[src/rtl/pitch_sdram_bridge.sv]
// pitch_sdram_bridge: bridges the pitch core's single-word request port onto
// the SDRAM controller's Avalon-MM pipelined slave. One transaction at a time,
// every output registered.
//
// Optional feature: define PITCH_BRIDGE_TIMEOUT_EN to bound the wait for read
// data to TIMEOUT_CYCLES cycles (read returns 0, sticky o_timeout set).
//
// state   | meaning
// --------+---------------------------------------------------------------
// IDLE    | waiting for req_read/req_write, request latched on entry to CMD
// CMD     | avm_read/avm_write asserted until waitrequest drops
// WAIT_RD | read accepted, waiting for readdatavalid
// DONE    | req_finished high for this single cycle
// RELEASE | waiting for the core to drop both request lines
module pitch_sdram_bridge #(
   parameter int ADDR_W         = 23,
   parameter int DATA_W         = 32,
   parameter int TIMEOUT_CYCLES = 1024
) (
   input  logic                i_clk,
   input  logic                i_rst,
   input  logic                req_read,
   input  logic                req_write,
   input  logic [ADDR_W-1:0]   req_addr,
   input  logic [DATA_W-1:0]   req_writedata,
   output logic [DATA_W-1:0]   req_readdata,
   output logic                req_finished,
   output logic [ADDR_W-1:0]   avm_address,
   output logic                avm_read,
   output logic                avm_write,
   output logic [DATA_W-1:0]   avm_writedata,
   output logic [DATA_W/8-1:0] avm_byteenable,
   input  logic [DATA_W-1:0]   avm_readdata,
   input  logic                avm_waitrequest,
   input  logic                avm_readdatavalid,
   output logic                o_timeout
);

   typedef enum logic [2:0] {IDLE, CMD, WAIT_RD, DONE, RELEASE} state_t;

   if (TIMEOUT_CYCLES < 1) begin : g_bad_timeout
      $error("pitch_sdram_bridge: TIMEOUT_CYCLES must be at least 1");
   end

   state_t              state_q, state_nxt;
   logic                is_write_q, is_write_nxt;
   logic [ADDR_W-1:0]   addr_nxt;
   logic [DATA_W-1:0]   wdata_nxt;
   logic [DATA_W-1:0]   readdata_nxt;
   logic                read_nxt, write_nxt, finished_nxt;

`ifdef PITCH_BRIDGE_TIMEOUT_EN
   localparam int CNT_W = $clog2(TIMEOUT_CYCLES + 1);
   logic [CNT_W-1:0]    cnt_q, cnt_nxt;
   logic                timeout_q, timeout_nxt;

   assign o_timeout = timeout_q;
`else
   assign o_timeout = 1'b0;
`endif

   assign avm_byteenable = '1;

   // Next-state and next-output decode; every register holds unless a state acts.
   always_comb begin
      state_nxt    = state_q;
      is_write_nxt = is_write_q;
      addr_nxt     = avm_address;
      wdata_nxt    = avm_writedata;
      readdata_nxt = req_readdata;
      read_nxt     = avm_read;
      write_nxt    = avm_write;
      finished_nxt = 1'b0;
`ifdef PITCH_BRIDGE_TIMEOUT_EN
      cnt_nxt      = cnt_q;
      timeout_nxt  = timeout_q;
`endif
      case (state_q)
         IDLE: begin
            if (req_read || req_write) begin
               // write wins when both lines are high
               addr_nxt     = req_addr;
               wdata_nxt    = req_writedata;
               is_write_nxt = req_write;
               write_nxt    = req_write;
               read_nxt     = ~req_write;
               state_nxt    = CMD;
            end
         end
         CMD: begin
            if (!avm_waitrequest) begin
               read_nxt  = 1'b0;
               write_nxt = 1'b0;
               if (is_write_q) begin
                  finished_nxt = 1'b1;
                  state_nxt    = DONE;
               end else begin
`ifdef PITCH_BRIDGE_TIMEOUT_EN
                  cnt_nxt = CNT_W'(TIMEOUT_CYCLES - 1);
`endif
                  state_nxt = WAIT_RD;
               end
            end
         end
         WAIT_RD: begin
            if (avm_readdatavalid) begin
               readdata_nxt = avm_readdata;
               finished_nxt = 1'b1;
               state_nxt    = DONE;
            end
`ifdef PITCH_BRIDGE_TIMEOUT_EN
            else if (cnt_q == '0) begin
               readdata_nxt = '0;
               timeout_nxt  = 1'b1;
               finished_nxt = 1'b1;
               state_nxt    = DONE;
            end else begin
               cnt_nxt = cnt_q - CNT_W'(1);
            end
`endif
         end
         DONE: begin
            state_nxt = RELEASE;
         end
         RELEASE: begin
            // a request still held from the finished transaction must not re-run
            if (!req_read && !req_write) begin
               state_nxt = IDLE;
            end
         end
         default: begin
            state_nxt = IDLE;
         end
      endcase
   end

   // State and registered outputs; reset aborts any command immediately.
   always_ff @(posedge i_clk or posedge i_rst) begin
      if (i_rst) begin
         state_q       <= IDLE;
         is_write_q    <= 1'b0;
         avm_address   <= '0;
         avm_writedata <= '0;
         avm_read      <= 1'b0;
         avm_write     <= 1'b0;
         req_readdata  <= '0;
         req_finished  <= 1'b0;
`ifdef PITCH_BRIDGE_TIMEOUT_EN
         cnt_q         <= '0;
         timeout_q     <= 1'b0;
`endif
      end else begin
         state_q       <= state_nxt;
         is_write_q    <= is_write_nxt;
         avm_address   <= addr_nxt;
         avm_writedata <= wdata_nxt;
         avm_read      <= read_nxt;
         avm_write     <= write_nxt;
         req_readdata  <= readdata_nxt;
         req_finished  <= finished_nxt;
`ifdef PITCH_BRIDGE_TIMEOUT_EN
         cnt_q         <= cnt_nxt;
         timeout_q     <= timeout_nxt;
`endif
      end
   end

endmodule
[config.mk]
export PLATFORM = asap7
export DESIGN_NAME = pitch_sdram_bridge
export DESIGN_NICKNAME = d
export VERILOG_FILES = /design/src/rtl/pitch_sdram_bridge.sv
export SDC_FILE = /design/constraint.sdc
export NUM_CORES = 1
export LEC_CHECK = 0
export ABC_AREA = 1
export BUFFER_PORTS_ARGS = -buffer_cell BUFx4_ASAP7_75t_R
export CAP_MARGIN = 40
export CORE_MARGIN = 1.2
export CORE_UTILIZATION = 35
export CORNER = BC
export CTS_BUF_LIST = BUFx8_ASAP7_75t_R
export CTS_CLUSTER_DIAMETER = 15
export DETAILED_ROUTE_END_ITERATION = 7
export PLACE_DENSITY = 0.63
export SLEW_MARGIN = 30
export SYNTH_ARGS = -nofsm -noshare
export SYNTH_HDL_FRONTEND = slang
export SYNTH_SLANG_ARGS = --single-unit
[constraint.sdc]
# times in ps, capacitances in fF
create_clock -name i_clk -period 290 [get_ports i_clk]
set_input_delay 58 -clock i_clk [delete_from_list [all_inputs] [get_ports i_clk]]
set_output_delay 58 -clock i_clk [all_outputs]
set_load 5 [all_outputs]
After elaboration in Yosys (flattened, before gate mapping)
Index checks and enable logic that the tools add are counted.
{ "word_totals": {"ff_bits": 94, "output_inout_bits": 95, "elab_cells": 42, "inputBits": 93} }
{ "op_classes": {"bitwise": 1, "reduce_logical": 10, "eq_ne": 8, "muxes": 15} }
{ "op_table": {"columns": ["cell", "count"], "rows": [
  ["one-hot mux 3 bit (5 select lines)", 1],
  ["two-way mux 3 bit", 4],
  ["!= test 2 bit, second input constant", 4],
  ["two-way mux 1 bit", 7],
  ["equality test 3 x 2 -> 1 bit, second input constant", 2],
  ["one-hot mux 1 bit (2 select lines)", 3],
  ["AND reduction 2 bit", 2],
  ["AND reduction 4 bit", 1],
  ["equality test 3 x 1 -> 1 bit, second input constant", 1],
  ["equality test 3 bit, second input constant", 1],
  ["logical NOT 3 bit", 1],
  ["AND reduction 3 bit", 1],
  ["logical NOT 1 bit", 2],
  ["nonzero test 2 bit", 1],
  ["logical AND 1 bit", 1],
  ["logical OR 1 bit", 1],
  ["inverter 1 bit", 1]
]} }

Logic depth before layout (Yosys ltp)
Gate-level depths: netlist of the first run.
{ "logic_depth": {"word_depth": 4, "mapped_depth": 7, "depth_no_buf": 6} }

Worst setup path after synthesis of the first run
OpenSTA, ideal clock, no wires.
{ "synth_timing": {"path_type": "register to register", "start": "register state_q[2]", "end": "register avm_address[0]", "n_path_buf": 2, "path_slack_ps": 117.4, "arrival_ps": 158.0, "setup_ps": 14.6, "synth_period_minus_slack_ps": 172.6, "t_required_ps": 275.4, "stages_incl_launch_ff": 7, "cell_sequence": "DFFASRHQNx1 NAND2x2 NOR2x2 BUFx12f BUFx12f NOR2x1 AO21x2"} }
{ "synth_between": {"elab_chain_cells": 2} }
{ "synth_rtl": {"columns": ["item", "line", "source"], "rows": [
  ["from (decl)", "45", "state_t state_q, state_nxt;"],
  ["from (signal assigned)", "153", "state_q <= state_nxt;"],
  ["logical NOT 3 bit", "78", "case (state_q)"],
  ["AND reduction 2 bit (no source line)", null, null],
  ["to (signal assigned)", "155", "avm_address <= addr_nxt;"],
  ["to (decl)", "28", "output logic [ADDR_W-1:0] avm_address,"]
]} }
Every way passes these cells.
A chain may end at the register's enable or synchronous reset.

Final worst setup path of the first run
{ "layout_timing": {"start": "register state_q[1]", "end": "register avm_writedata[17]"} }
{ "layout_between": {"elab_chain_cells": 2} }
{ "layout_rtl": {"columns": ["item", "line", "source"], "rows": [
  ["logical NOT 3 bit", "78", null],
  ["AND reduction 2 bit (no source line)", null, null],
  ["to (signal assigned)", "156", "avm_writedata <= wdata_nxt;"],
  ["to (decl)", "31", "output logic [DATA_W-1:0] avm_writedata,"]
]} }
Every way passes these cells.

==> metrics list, run 1 <==
- Run status: complete, no violations
* Yosys warnings: 1
- Buffers added to address setup during post-CTS repair amount to 0.
- For this design the total switching power over the nets is 1.22 mW.
- The die covers 251 sq um.
* Max FO, Critical Path: 31
- Arrival time at the worst endpoint: 236 ps
- IR analysis of the VDD net gives a maximum drop of just under 0.008 V.
- Top cell type by total area after synthesis: DFFASRHQNx1
* Fraction of post-synthesis cell area in the top cell type by area: around 56%
- In this run, distinct cell masters in the synthesized netlist total 22.
* Worst hold margin: 33.3 ps
- Required @ worst endpoint: 318 ps
- In this run, the combinational gates consume 55.9% of the power.
- Element type at the critical path start: register
- The hold violation count in the final report came to 0.
- Count of max-cap constraint violations: 0
- Number of sinks handled by clock tree synthesis: 94
- The number of gates resized after CTS was 0.
* Final clock period utilization by the worst path: 71.6%
- Derived from the worst setup path, the maximum achievable clock frequency is roughly 4800 MHz.
* Final WL: 1460 um
- The clock tree synthesis step divided the H-tree into 3 levels.
* Post-detailed-placement half-perimeter wirelength: 1130 um
* Clock network fraction of total power: 11.1%
* Number of global-route vias before repair: 4,497
- In this run the power density over the cells is roughly 33,000 nW/um^2.
* Die height: roughly 16 um
- Entering global routing, the biggest net connects 61 pins.
- Via-to-Cell Ratio: 5.65
- Clock tree synthesis selected as its root buffer the cell BUFx8.
- Slowest cell on the critical path: DFFASRHQNx1
- OpenSTA, run right after detailed placement, puts the worst setup slack at ~87 ps.
- Delay of the slowest critical-path stage: 68 ps
* Number of hold-repair buffers added at the cts stage: 0
- Walking the worst path, the cells encountered are NAND2x2 -> NOR2x2 -> BUFx3 -> NOR2x1 -> AO21x2.
- Clock period minus worst slack: between 200 and 250 ps
- Once the floorplan was initialized, standard cells occupied a little over a third of the core.
* Fin Setup TNS: 0 ps
- Summed over all layers, the global routing overflow is 0.
- Avg Synthesized Cell Area: 0.146 sq um
- Fraction of layout instances using a drive strength above 1: 35.6%
- Buffers and inverters on the worst path: 1
- The critical path is of the register to register type.
- The number of clock buffers added by TritonCTS is 9.
- TritonCTS built the clock tree.
* Die width: 15.9 um
- Most area-consuming cells after synthesis: DFFASRHQNx1, NOR2x1, INVx1, AO21x1, AO21x2
* Int Pwr: 1.73 mW
- The total area inside the core boundary comes to 177 sq um.
- The layout has 920 filler cells.
- Compared with the post-synthesis result, the final layout area differs by 39.3%.
- After clock tree synthesis, the clock-pin slew on the worst setup and hold paths is 14 ps.
- The detailed router placed 4,542 vias in this run.
* Fraction of power consumed by sequential logic: 33.0%
- Total standard cell area after synthesis: between 60 and 70 sq um
* Maximum clock skew at final layout: 2.02 ps
- In the routed design, unresolved DRC markers number 0.
* Count of input and output buffers: 182
* Antenna cells: 0
- about 190 I/O pins were placed.
- Routability congestion estimate: 0.551
- The count of nets left with antenna violations once routing finished came out at 0.
- Register area share after synthesis: a little under three fifths
* Util after Layout: 49.8%
* Nets: 794
- After the first detailed-routing iteration, the DRC count stood at 124.
- GRT Util Overall: 7.19%
- DRT Pass-1 Iters: 3
- Std cell rows: 49
* Relative slew margins: 58.8%
- Broken down by cell family, the worst path's largest delay share belongs to flip-flops.
* Final Slew Violations: 0
- The tightest min-delay check is of the input pin to register type.
- The analysis attributes to cell leakage a power of 40.4 nW.
* Net switching share of the total power: 41.3%
* Setup violation total in the final timing report: 0
- RSZ-0062 raised after global routing: no
- Maximum number of buffers from clock root to sink: 2
- Final WS setup: approximately 82 ps
* Synth Register Bits: 94
- At the pin with the least slew margin, the transition time is 132 ps.
* Wire per inst: 1.81 um
* Sort of element at the end of the critical path: register
* Cell count after synthesis: 434
* Worst-skew pair later-pin latency: 41 ps
- First-pass GRT wire length: between 2000 and 2500 um
[flip-flops by register name (all words and copies together), names as in the netlist]
name,cells
req_readdata,32
is_write_q,1
state_q,3
avm_write,1
req_finished,1
avm_read,1
avm_address,23
avm_writedata,32
[logic make-up (layout without fill, tap and decap cells)]
family | after synthesis | after routing | synth area share [%]
simple gates | 114 | 114 | 16.7
other cells | 2 | 99 | 0.138
compound gates | 96 | 96 | 14.5
buf+inv | 128 | 303 | 12.4
flops | 94 | 94 | 56.2
[metrics by stage]
stage / total power, mW / std cells / cell area, sq um
after global placement: 2.62 / 788 / 86.2
after global routing: 3.05 / 804 / 88.3
after CTS: 2.97 / 804 / 88.3
after floorplan: 2.20 / 531 / 67.6
after detailed placement: 2.64 / 788 / 86.2
final: 2.94 / 804 / 88.3
[layer usage]
layer  global-route usage [%]  routed length [um]  vias to the layer above
M2                       17.0                 585                     2390
M5                       2.29                  67                        0
M1                          -                   -                     1744
M7                          0                   0                        -
M3                       11.8                 574                      327
M6                          0                   0                        0
M4                       4.77                 227                       81
[cells in the mapped netlist]
cell type    count
AND3x1          32
NOR2x2           2
OA21x2           1
BUFx6f           3
BUFx2           10
BUFx12f          5
TIEHIx1          1
NOR2x1          66
BUFx3            7
INVx1           99
TIELOx1          1
NOR3x1           2
DFFASRHQNx1     94
NAND2x2          3
AO21x1          48
AO32x1           1
OAI21x1          6
AND2x2           1
NAND3x1          2
AO21x2          40
NAND2x1          6
BUFx4f           4
[power by group through the flow]
stage                     registers [mW]  logic, mW  clock network, mW
final                              0.972       1.65              0.327
after global routing               0.988       1.72              0.349
after detailed placement           0.984       1.65                  0
after CTS                          0.974       1.66              0.334
after floorplan                    0.956       1.24                  0
after global placement             0.984       1.64                  0
[worst paths after layout]
path,from,endpoint,slack [ps],cells after the start
max in group asynchronous,i_rst,avm_address[2],170,3
min in group asynchronous,i_rst,req_readdata[27],40,2
worst max register to register,state_q[1],avm_writedata[17],82,5
worst min register to register,avm_write,avm_write,38,1
worst min-delay path,req_addr[10],avm_address[10],33,2
worst max-delay path,state_q[1],avm_writedata[17],82,5
[placed cells by master, fill, tap and decap left out, drive strengths merged]
cell,netlist,routed
BUF,29,197
INV,99,106
TIEHI,1,98
DFFASRHQN,94,94
AO21,88,88
NOR2,68,68
AND3,32,32
NAND2,9,9
OAI21,6,6
NOR3,2,2
NAND3,2,2
AND2,1,1
OA21,1,1
AO32,1,1
TIELO,1,1
[cell type report]
class / count / area [sq um] / area share (%)
repair buffers: 188 / 19.3 / 21.8
well taps: 98 / 2.86 / 3.24
inverters: 99 / 4.34 / 4.92
multi-input cells: 210 / 19.8 / 22.4
flip-flops and latches: 94 / 35.6 / 40.4
tie cells: 99 / 4.33 / 4.91
clock buffers: 9 / 1.57 / 1.78
clock inverters: 7 / 0.496 / 0.562
(Power assumes the default switching activity.)
==> run 2, diff against run 1 <==
--- a/config.mk
+++ b/config.mk
@@ -14,7 +14,7 @@
 export CTS_BUF_LIST = BUFx8_ASAP7_75t_R
 export CTS_CLUSTER_DIAMETER = 15
 export DETAILED_ROUTE_END_ITERATION = 7
-export PLACE_DENSITY = 0.63
+export PLACE_DENSITY = 0.65
 export SLEW_MARGIN = 30
 export SYNTH_ARGS = -nofsm -noshare
 export SYNTH_HDL_FRONTEND = slang
==> constraint.sdc (replaced) <==
# times in ps, capacitances in fF
create_clock -name i_clk -period 180 [get_ports i_clk]
set_input_delay 36 -clock i_clk [delete_from_list [all_inputs] [get_ports i_clk]]
set_output_delay 36 -clock i_clk [all_outputs]
set_load 5 [all_outputs]
==> metrics list, run 2 (synthesis results as in run 1) <==
- For this run, the slowest stage of the critical path takes 49 ps.
- Post-CTS repair changed the size of 0 cells.
- In the final layout, the registers with the most flip-flops are avm_writedata: 32 flops, req_readdata: 32 flops, avm_address: 23 flops.
* Crit path max-delay family: flip-flops
- The share of total power dissipated in combinational logic is 56.9%.
* Int Pwr: between 2 and 3 mW
- After detailed routing, the number of remaining DRC violations is 0.
- Area of the multi-input gates: between 15 and 20 sq um
- Clock tree synthesis inserted a total of 9 buffers.
- The count of final max-slew check failures came to 0.
- Data on the critical path arrives at its endpoint at 198 ps.
- Between clock sinks in the finished design, the worst skew comes to 2.05 ps.
- Count of input and output buffers: 182
- Worst VDD drop: 0.00919 V
- Post-detailed-placement half-perimeter wirelength: 1160 um
- Via-to-Cell Ratio: 5.64
- The run finished with clean final reports.
- Sw Pwr: 1.96 mW
- Clock-pin slew was measured on the worst setup and hold paths at 14 ps.
- The startpoint identified for the worst hold timing path is req_addr[10].
- Relative slew margins: between 70% and 80%
- Number of cells on the worst hold path: 2
- Number of DRC markers after the initial detailed-route iteration: 74
- DRT Pass-1 Iters: 3
- Total power per unit cell area: 53,700 nW/um^2
- Global routing consumed, over all layers together, 7.08% of the routing resources.
* Routability congestion estimate: 0.547
- Leaving out fill and tap cells, the most frequent cells in the layout are BUFx4, INVx1, TIEHIx1, DFFASRHQNx1, NOR2x1.
- Total overflow reported by the global router: 0
* Die height: roughly 16 um
- Traced cell by cell, the critical path runs through BUFx3 -> NOR2x2 -> BUFx6f -> AND3x1 -> AO21x1.
- Boundary Pins: between 150 and 200
* Largest net degree at the start of global routing: 33
- The sequential cells in the finished layout cover a total of 35.6 sq um.
- After detailed routing, the average wire length per cell comes to 1.78 um.
* Net switching share of the total power: 40.7%
* Level count of the clock H-tree: 3
- Counting cells, the worst reg-to-reg path comes to 5.
- Fin Setup TNS: 0 ps
- In this run, flip-flops and latches consume roughly a third of the power.
- After layout, the worst path uses 94.8% of the clock period.
- Clock latency on the worst-skew pair, taken at its later pin, is between 40 and 50 ps.
- The endpoint identified for the worst register-to-register timing path is req_readdata[26].
- Slew at the pin closest to its max-slew limit: roughly 67 ps
- Classification of the worst-slack hold path: input pin to register
- Peak clock frequency supported by timing: about 5900 MHz
- Count of antenna-violating nets left after detailed routing: 0
* Slowest cell on the critical path: DFFASRHQNx1
* Die width: 15.9 um
- Layout Cell Area excl Fill: 89.7 sq um
- Type of the setup path with the least slack: register to register
- The post-route netlist has 36.6% of its cells at a drive strength greater than 1.
- After detailed placement, the total cell area comes to 87.4 sq um.
- At the worst endpoint, the required time is 207 ps.
- In the final design database the tool counted slightly above 800 nets.
- The path with the worst hold slack has its endpoint at avm_address[10].
- Endpoints failing hold: 0
* Clock network fraction of total power: between 10% and 20%
- CTS saw 94 sinks.
* Total design power: 4.82 mW
* Vias after detailed routing: around 4,600
- Area delta synth->final: 41.5%
- The initial utilization of the core area, before any placement, comes to between 30% and 40%.
- RSZ-0062 raised after global routing: no
* Final WL: between 1000 and 1500 um
- Across all register-to-register paths, the minimum setup slack is 9 ps.
* Number of filler cells placed in the layout: 911
* Cell leakage power: between 40 and 50 nW
- Std cell rows: 49
* Antenna cells: 0
* Most common cell after layout, fill and taps aside: BUFx4
* Setup violation total in the final timing report: 0
* Sort of element at the end of the critical path: register
* Total Die Area: around 250 sq um
- The worst register-to-register path begins at state_q[1].
- Clock period minus worst slack: roughly 170 ps
- Number of global-route vias before repair: roughly 4,400
* Max FO, Critical Path: 32
- Count of max-cap constraint violations: 0
- Clock tree root buffer cell: BUFx8
- TritonCTS built the clock tree.
- Floorplan Core Area: 177 sq um
* First-pass GRT wire length: 2250 um
- Maximum number of buffers from clock root to sink: 2
* Buffers and inverters on the worst path: 2
- Element type at the critical path start: register
-- run 2: cell count changes in the layout (fill, tap and decap cells not counted) --
cell / before / now
BUFx3: 3 / 12
INVx2: 3 / 4
INVx1: 99 / 100
INVx5: 1 / 0
BUFx8: 9 / 10
INVx3: 2 / 0
BUFx6f: 3 / 7
-- run 2: timing repair --
action,4_1_cts,5_1_grt
endpoints found under the setup margin,8,20
hold buffers,0,0
setup buffers,1,1
hold endpoints to repair,0,0
pin swaps,0,1
-- run 2: metrics by stage --
| step | instances | setup WS, ps | hold WS (ps) | util, % |
|---|---|---|---|---|
| global placement | 799 | 3.32 | 38.4 | 49.3 |
| detailed placement | 799 | 1.37 | 38.4 | 49.3 |
| floorplan | 531 | 7.37 | 37.0 | - |
| global route | 817 | 2.16 | 9.15 | 50.6 |
| finish | 817 | 9.34 | 11.9 | 50.6 |
| CTS | 816 | 5.50 | 10.7 | 50.6 |
-- run 2: worst register-to-register path: stages, from the launching register on --
cell and delay [ps]:
DFFASRHQNx1 49, BUFx3 24, NOR2x2 16, BUFx6f 22
AND3x1 35, AO21x1 12
-- run 2: power by group through the flow --
stage          clock network (mW)  logic (mW)  registers (mW)
6_report                    0.526        2.74            1.55
5_1_grt                     0.559        2.86            1.57
4_1_cts                     0.536        2.75            1.55
3_5_place_dp                    0        2.74            1.57
3_3_place_gp                    0        2.73            1.56
2_1_floorplan                   0        2.00            1.54
-- run 2: area by class of cell --
class,count,area share [%]
Clock buffer,10,1.95
Clock inverter,6,0.390
Inverter,99,4.85
Multi-Input combinational cell,210,22.0
Sequential cell,94,39.7
Tap cell,98,3.19
Tie cell,99,4.83
Timing Repair Buffer,201,23.0
-- run 2: worst max path at each step --
stage | startpoint | to | slack [ps] | depth (start not counted)
after floorplan | state_q[2] | avm_address[0] | 7 | 6
after global placement | state_q[2] | req_readdata[16] | 3 | 5
after detailed placement | state_q[2] | req_readdata[26] | 1 | 5
after CTS | state_q[2] | req_readdata[26] | 6 | 5
after global routing | state_q[2] | avm_address[8] | 2 | 5
final | state_q[1] | req_readdata[26] | 9 | 5
-- run 2: per-layer routing --
layer  routed length (um)  part of all wire, %  GRT usage (%)
M7                      0                    0              0
M3                    578                   40           11.9
M5                     78                  5.4           2.99
M4                    243                   17           4.74
M2                    556                   38           15.8
M6                      0                    0              0
==> run 3, diff against run 2 <==
--- a/config.mk
+++ b/config.mk
@@ -14,7 +14,7 @@
 export CTS_BUF_LIST = BUFx8_ASAP7_75t_R
 export CTS_CLUSTER_DIAMETER = 15
 export DETAILED_ROUTE_END_ITERATION = 7
-export PLACE_DENSITY = 0.65
+export PLACE_DENSITY = 0.61
 export SLEW_MARGIN = 30
 export SYNTH_ARGS = -nofsm -noshare
 export SYNTH_HDL_FRONTEND = slang
==> metrics list, run 3 (synthesis results as in run 1) <==
* Run status: complete, no violations
- Final Slew Violations: 0
- Final WL: 1460 um
- Count of antenna-violating nets left after detailed routing: 0
- Area delta synth->final: 41.3%
- In this run, post-CTS hold repair placed 0 buffers.
- The tree is rooted in a BUFx8.
- The longest clock path from root to sink contains 2 buffers.
- Crit path cell chain: NAND2x2 -> NOR2x2 -> BUFx6f -> NOR2x1 -> AO21x2
- In the routed layout, each cell is associated on average with a via count of 5.61.
- Wire per inst: 1.79 um
- The first global-routing pass estimated ~2300 um of wire.
* DRT Pass-1 Iters: 4
- In the finished design, the share of the clock period the worst path needs comes to 97.2%.
- Clock slew at the register clock pins of the worst setup and hold paths: 13 ps
* Number of filler cells placed in the layout: 950
* Std cell rows: ~50
* Delay of the slowest critical-path stage: 59 ps
- After floorplanning, the core was sized to cover 177 sq um.
- The via count of the first global-routing pass came to about 4,600.
* Worst-skew pair later-pin latency: 41 ps
- At the end of the flow, the number of nets in the layout was 807.
- Max FO, Critical Path: 28
- The min-delay analysis places its worst path in the category input pin to async pin.
* Type of the setup path with the least slack: register to register
- about 190 I/O pins were placed.
* Post-placement cell area: 87.5 sq um
- Level count of the clock H-tree: 3
* Setup violation total in the final timing report: 0
- The tree built by TritonCTS fans out to 94 sinks.
* DRC violation count after routing: 0
- TritonCTS built the clock tree.
- Combinational share of power: 57.2%
- The repair_antennas step left the layout with diodes totalling 0.
- Required @ worst endpoint: 208 ps
- Sort of element at the end of the critical path: register
- GRT Util Overall: 7.11%
* Peak clock frequency supported by timing: about 5700 MHz
* Post-cts repair resize count: 0
- Vias after detailed routing: approximately 4,600
- Total Die Area: between 200 and 300 sq um
* Total overflow reported by the global router: 0
* Count of max-cap constraint violations: 0
- Slowest cell on the critical path: DFFASRHQNx1
- The largest registers in the layout are avm_writedata: 32 flops, req_readdata: 32 flops, avm_address: 23 flops.
* Arrival time at the worst endpoint: 203 ps
- Of the total power, the share spent switching nets is slightly above 40%.
- After detailed routing, the M3 layer carries 586 um of wire.
* Cell leakage power: 41.7 nW
- The library cells used most frequently in the layout, excluding fill and tap cells, are BUFx4, INVx1, TIEHIx1, DFFASRHQNx1, NOR2x1.
* Fin Setup TNS: 0 ps
* Routability congestion estimate: 0.575
- Total power per unit cell area: 53,500 nW/um^2
* Largest net degree at the start of global routing: 35
- Detailed placement ended at an HPWL of ~1200 um.
- Clock period minus worst slack: ~170 ps
- Path depth of the worst reg2reg path: 5
* Fraction of power consumed by sequential logic: 32.5%
- In this run the tightest slew margin relative to its limit is between 70 and 80%.
- For this block, the initial DRC count from the detailed router was 82.
* Routed length on M4: between 200 and 250 um
* M2 wire length: 577 um
- Maximum clock skew at final layout: 2.13 ps
- The hold violation count in the final report was 0.
- Die height: approximately 16 um
- The clock network is responsible for a little over a tenth of the overall power.
* Fraction of layout instances using a drive strength above 1: ~37%
* Count of input and output buffers: between 150 and 200
* Sw Pwr: a little under 2 mW
- Int Pwr: 2.84 mW
* Die width: 15.9 um
* Clock buffers created by TritonCTS: 9
- VDD sags by at most 0.0132 V.
- Element type at the critical path start: register
- Layout Cell Area excl Fill: 89.5 sq um
- Leaving out fill and tap cells, the most frequent cell in the layout is BUFx4.
- At the pin with the least slew margin, the transition time is 69.4 ps.
* Starting density of the core: a little over a third
[run 3: cell count changes in the layout (fill, tap and decap cells not counted)]
cell / before / now
INVx4: 1 / 0
INVx1: 100 / 98
INVx2: 4 / 3
BUFx8: 10 / 9
BUFx3: 12 / 11
INVx3: 0 / 3
BUFx6f: 7 / 8
[run 3: timing repair]
action,4_1_cts,5_1_grt
hold endpoints to repair,0,0
setup buffers,0,1
endpoints found under the setup margin,0,41
[run 3: power groups by stage]
| stage | logic, mW | clock network [mW] | registers [mW] |
|---|---|---|---|
| final | 2.74 | 0.497 | 1.56 |
| after global placement | 2.73 | 0 | 1.57 |
| after detailed placement | 2.75 | 0 | 1.58 |
| after floorplan | 2.00 | 0 | 1.54 |
| after global routing | 2.85 | 0.531 | 1.58 |
| after CTS | 2.76 | 0.507 | 1.56 |
[run 3: stage by stage]
| stage | power [mW] | cells | util [%] | setup slack (ps) | hold WS, ps |
|---|---|---|---|---|---|
| after floorplan | 3.54 | 531 | - | 7.37 | 37.0 |
| after global placement | 4.30 | 800 | 49.4 | 7.11 | 38.4 |
| after detailed placement | 4.33 | 800 | 49.4 | 4.24 | 38.4 |
| after CTS | 4.83 | 814 | 50.5 | 1.56 | 3.95 |
| after global routing | 4.96 | 815 | 50.5 | -0.457 | 3.38 |
| final | 4.79 | 815 | 50.5 | 5.12 | 4.46 |
[run 3: worst paths after layout]
kind                              start          endpoint  slack [ps]
setup / recovery             state_q[2]    avm_address[6]           5
hold / removal                    i_rst  req_readdata[27]           4
setup reg to reg             state_q[2]    avm_address[6]           5
hold reg to reg               avm_write         avm_write          38
max in group asynchronous         i_rst  req_readdata[31]         125
min in group i_clk         req_addr[11]   avm_address[11]          12
[run 3: critical path: cells and delay by family, from the launching register on]
family | cells | cell delay (ps)
DFF | 1 | 59
and+or+nand+nor | 3 | 56
buffers and inverters | 1 | 26
AOI/OAI and AO/OA | 1 | 13
[run 3: area by class of cell]
type / instances / area [sq um] / share of cell area, %
Tap cell: 98 / 2.86 / 3.19
Clock buffer: 9 / 1.57 / 1.76
Timing Repair Buffer: 201 / 20.7 / 23.1
Inverter: 99 / 4.34 / 4.85
Sequential cell: 94 / 35.6 / 39.8
Tie cell: 99 / 4.33 / 4.84
Clock inverter: 5 / 0.335 / 0.375
Multi-Input combinational cell: 210 / 19.8 / 22.1
[run 3: layer usage]
layer  vias to the layer above  GRT usage [%]  part of all wire (%)
M4                          80           4.40                    15
M2                        2404           15.9                    40
M6                           0              0                     0
M1                        1768              -                     -
M5                           0           2.85                   5.2
M7                           -              0                     0
M3                         322           12.2                    40
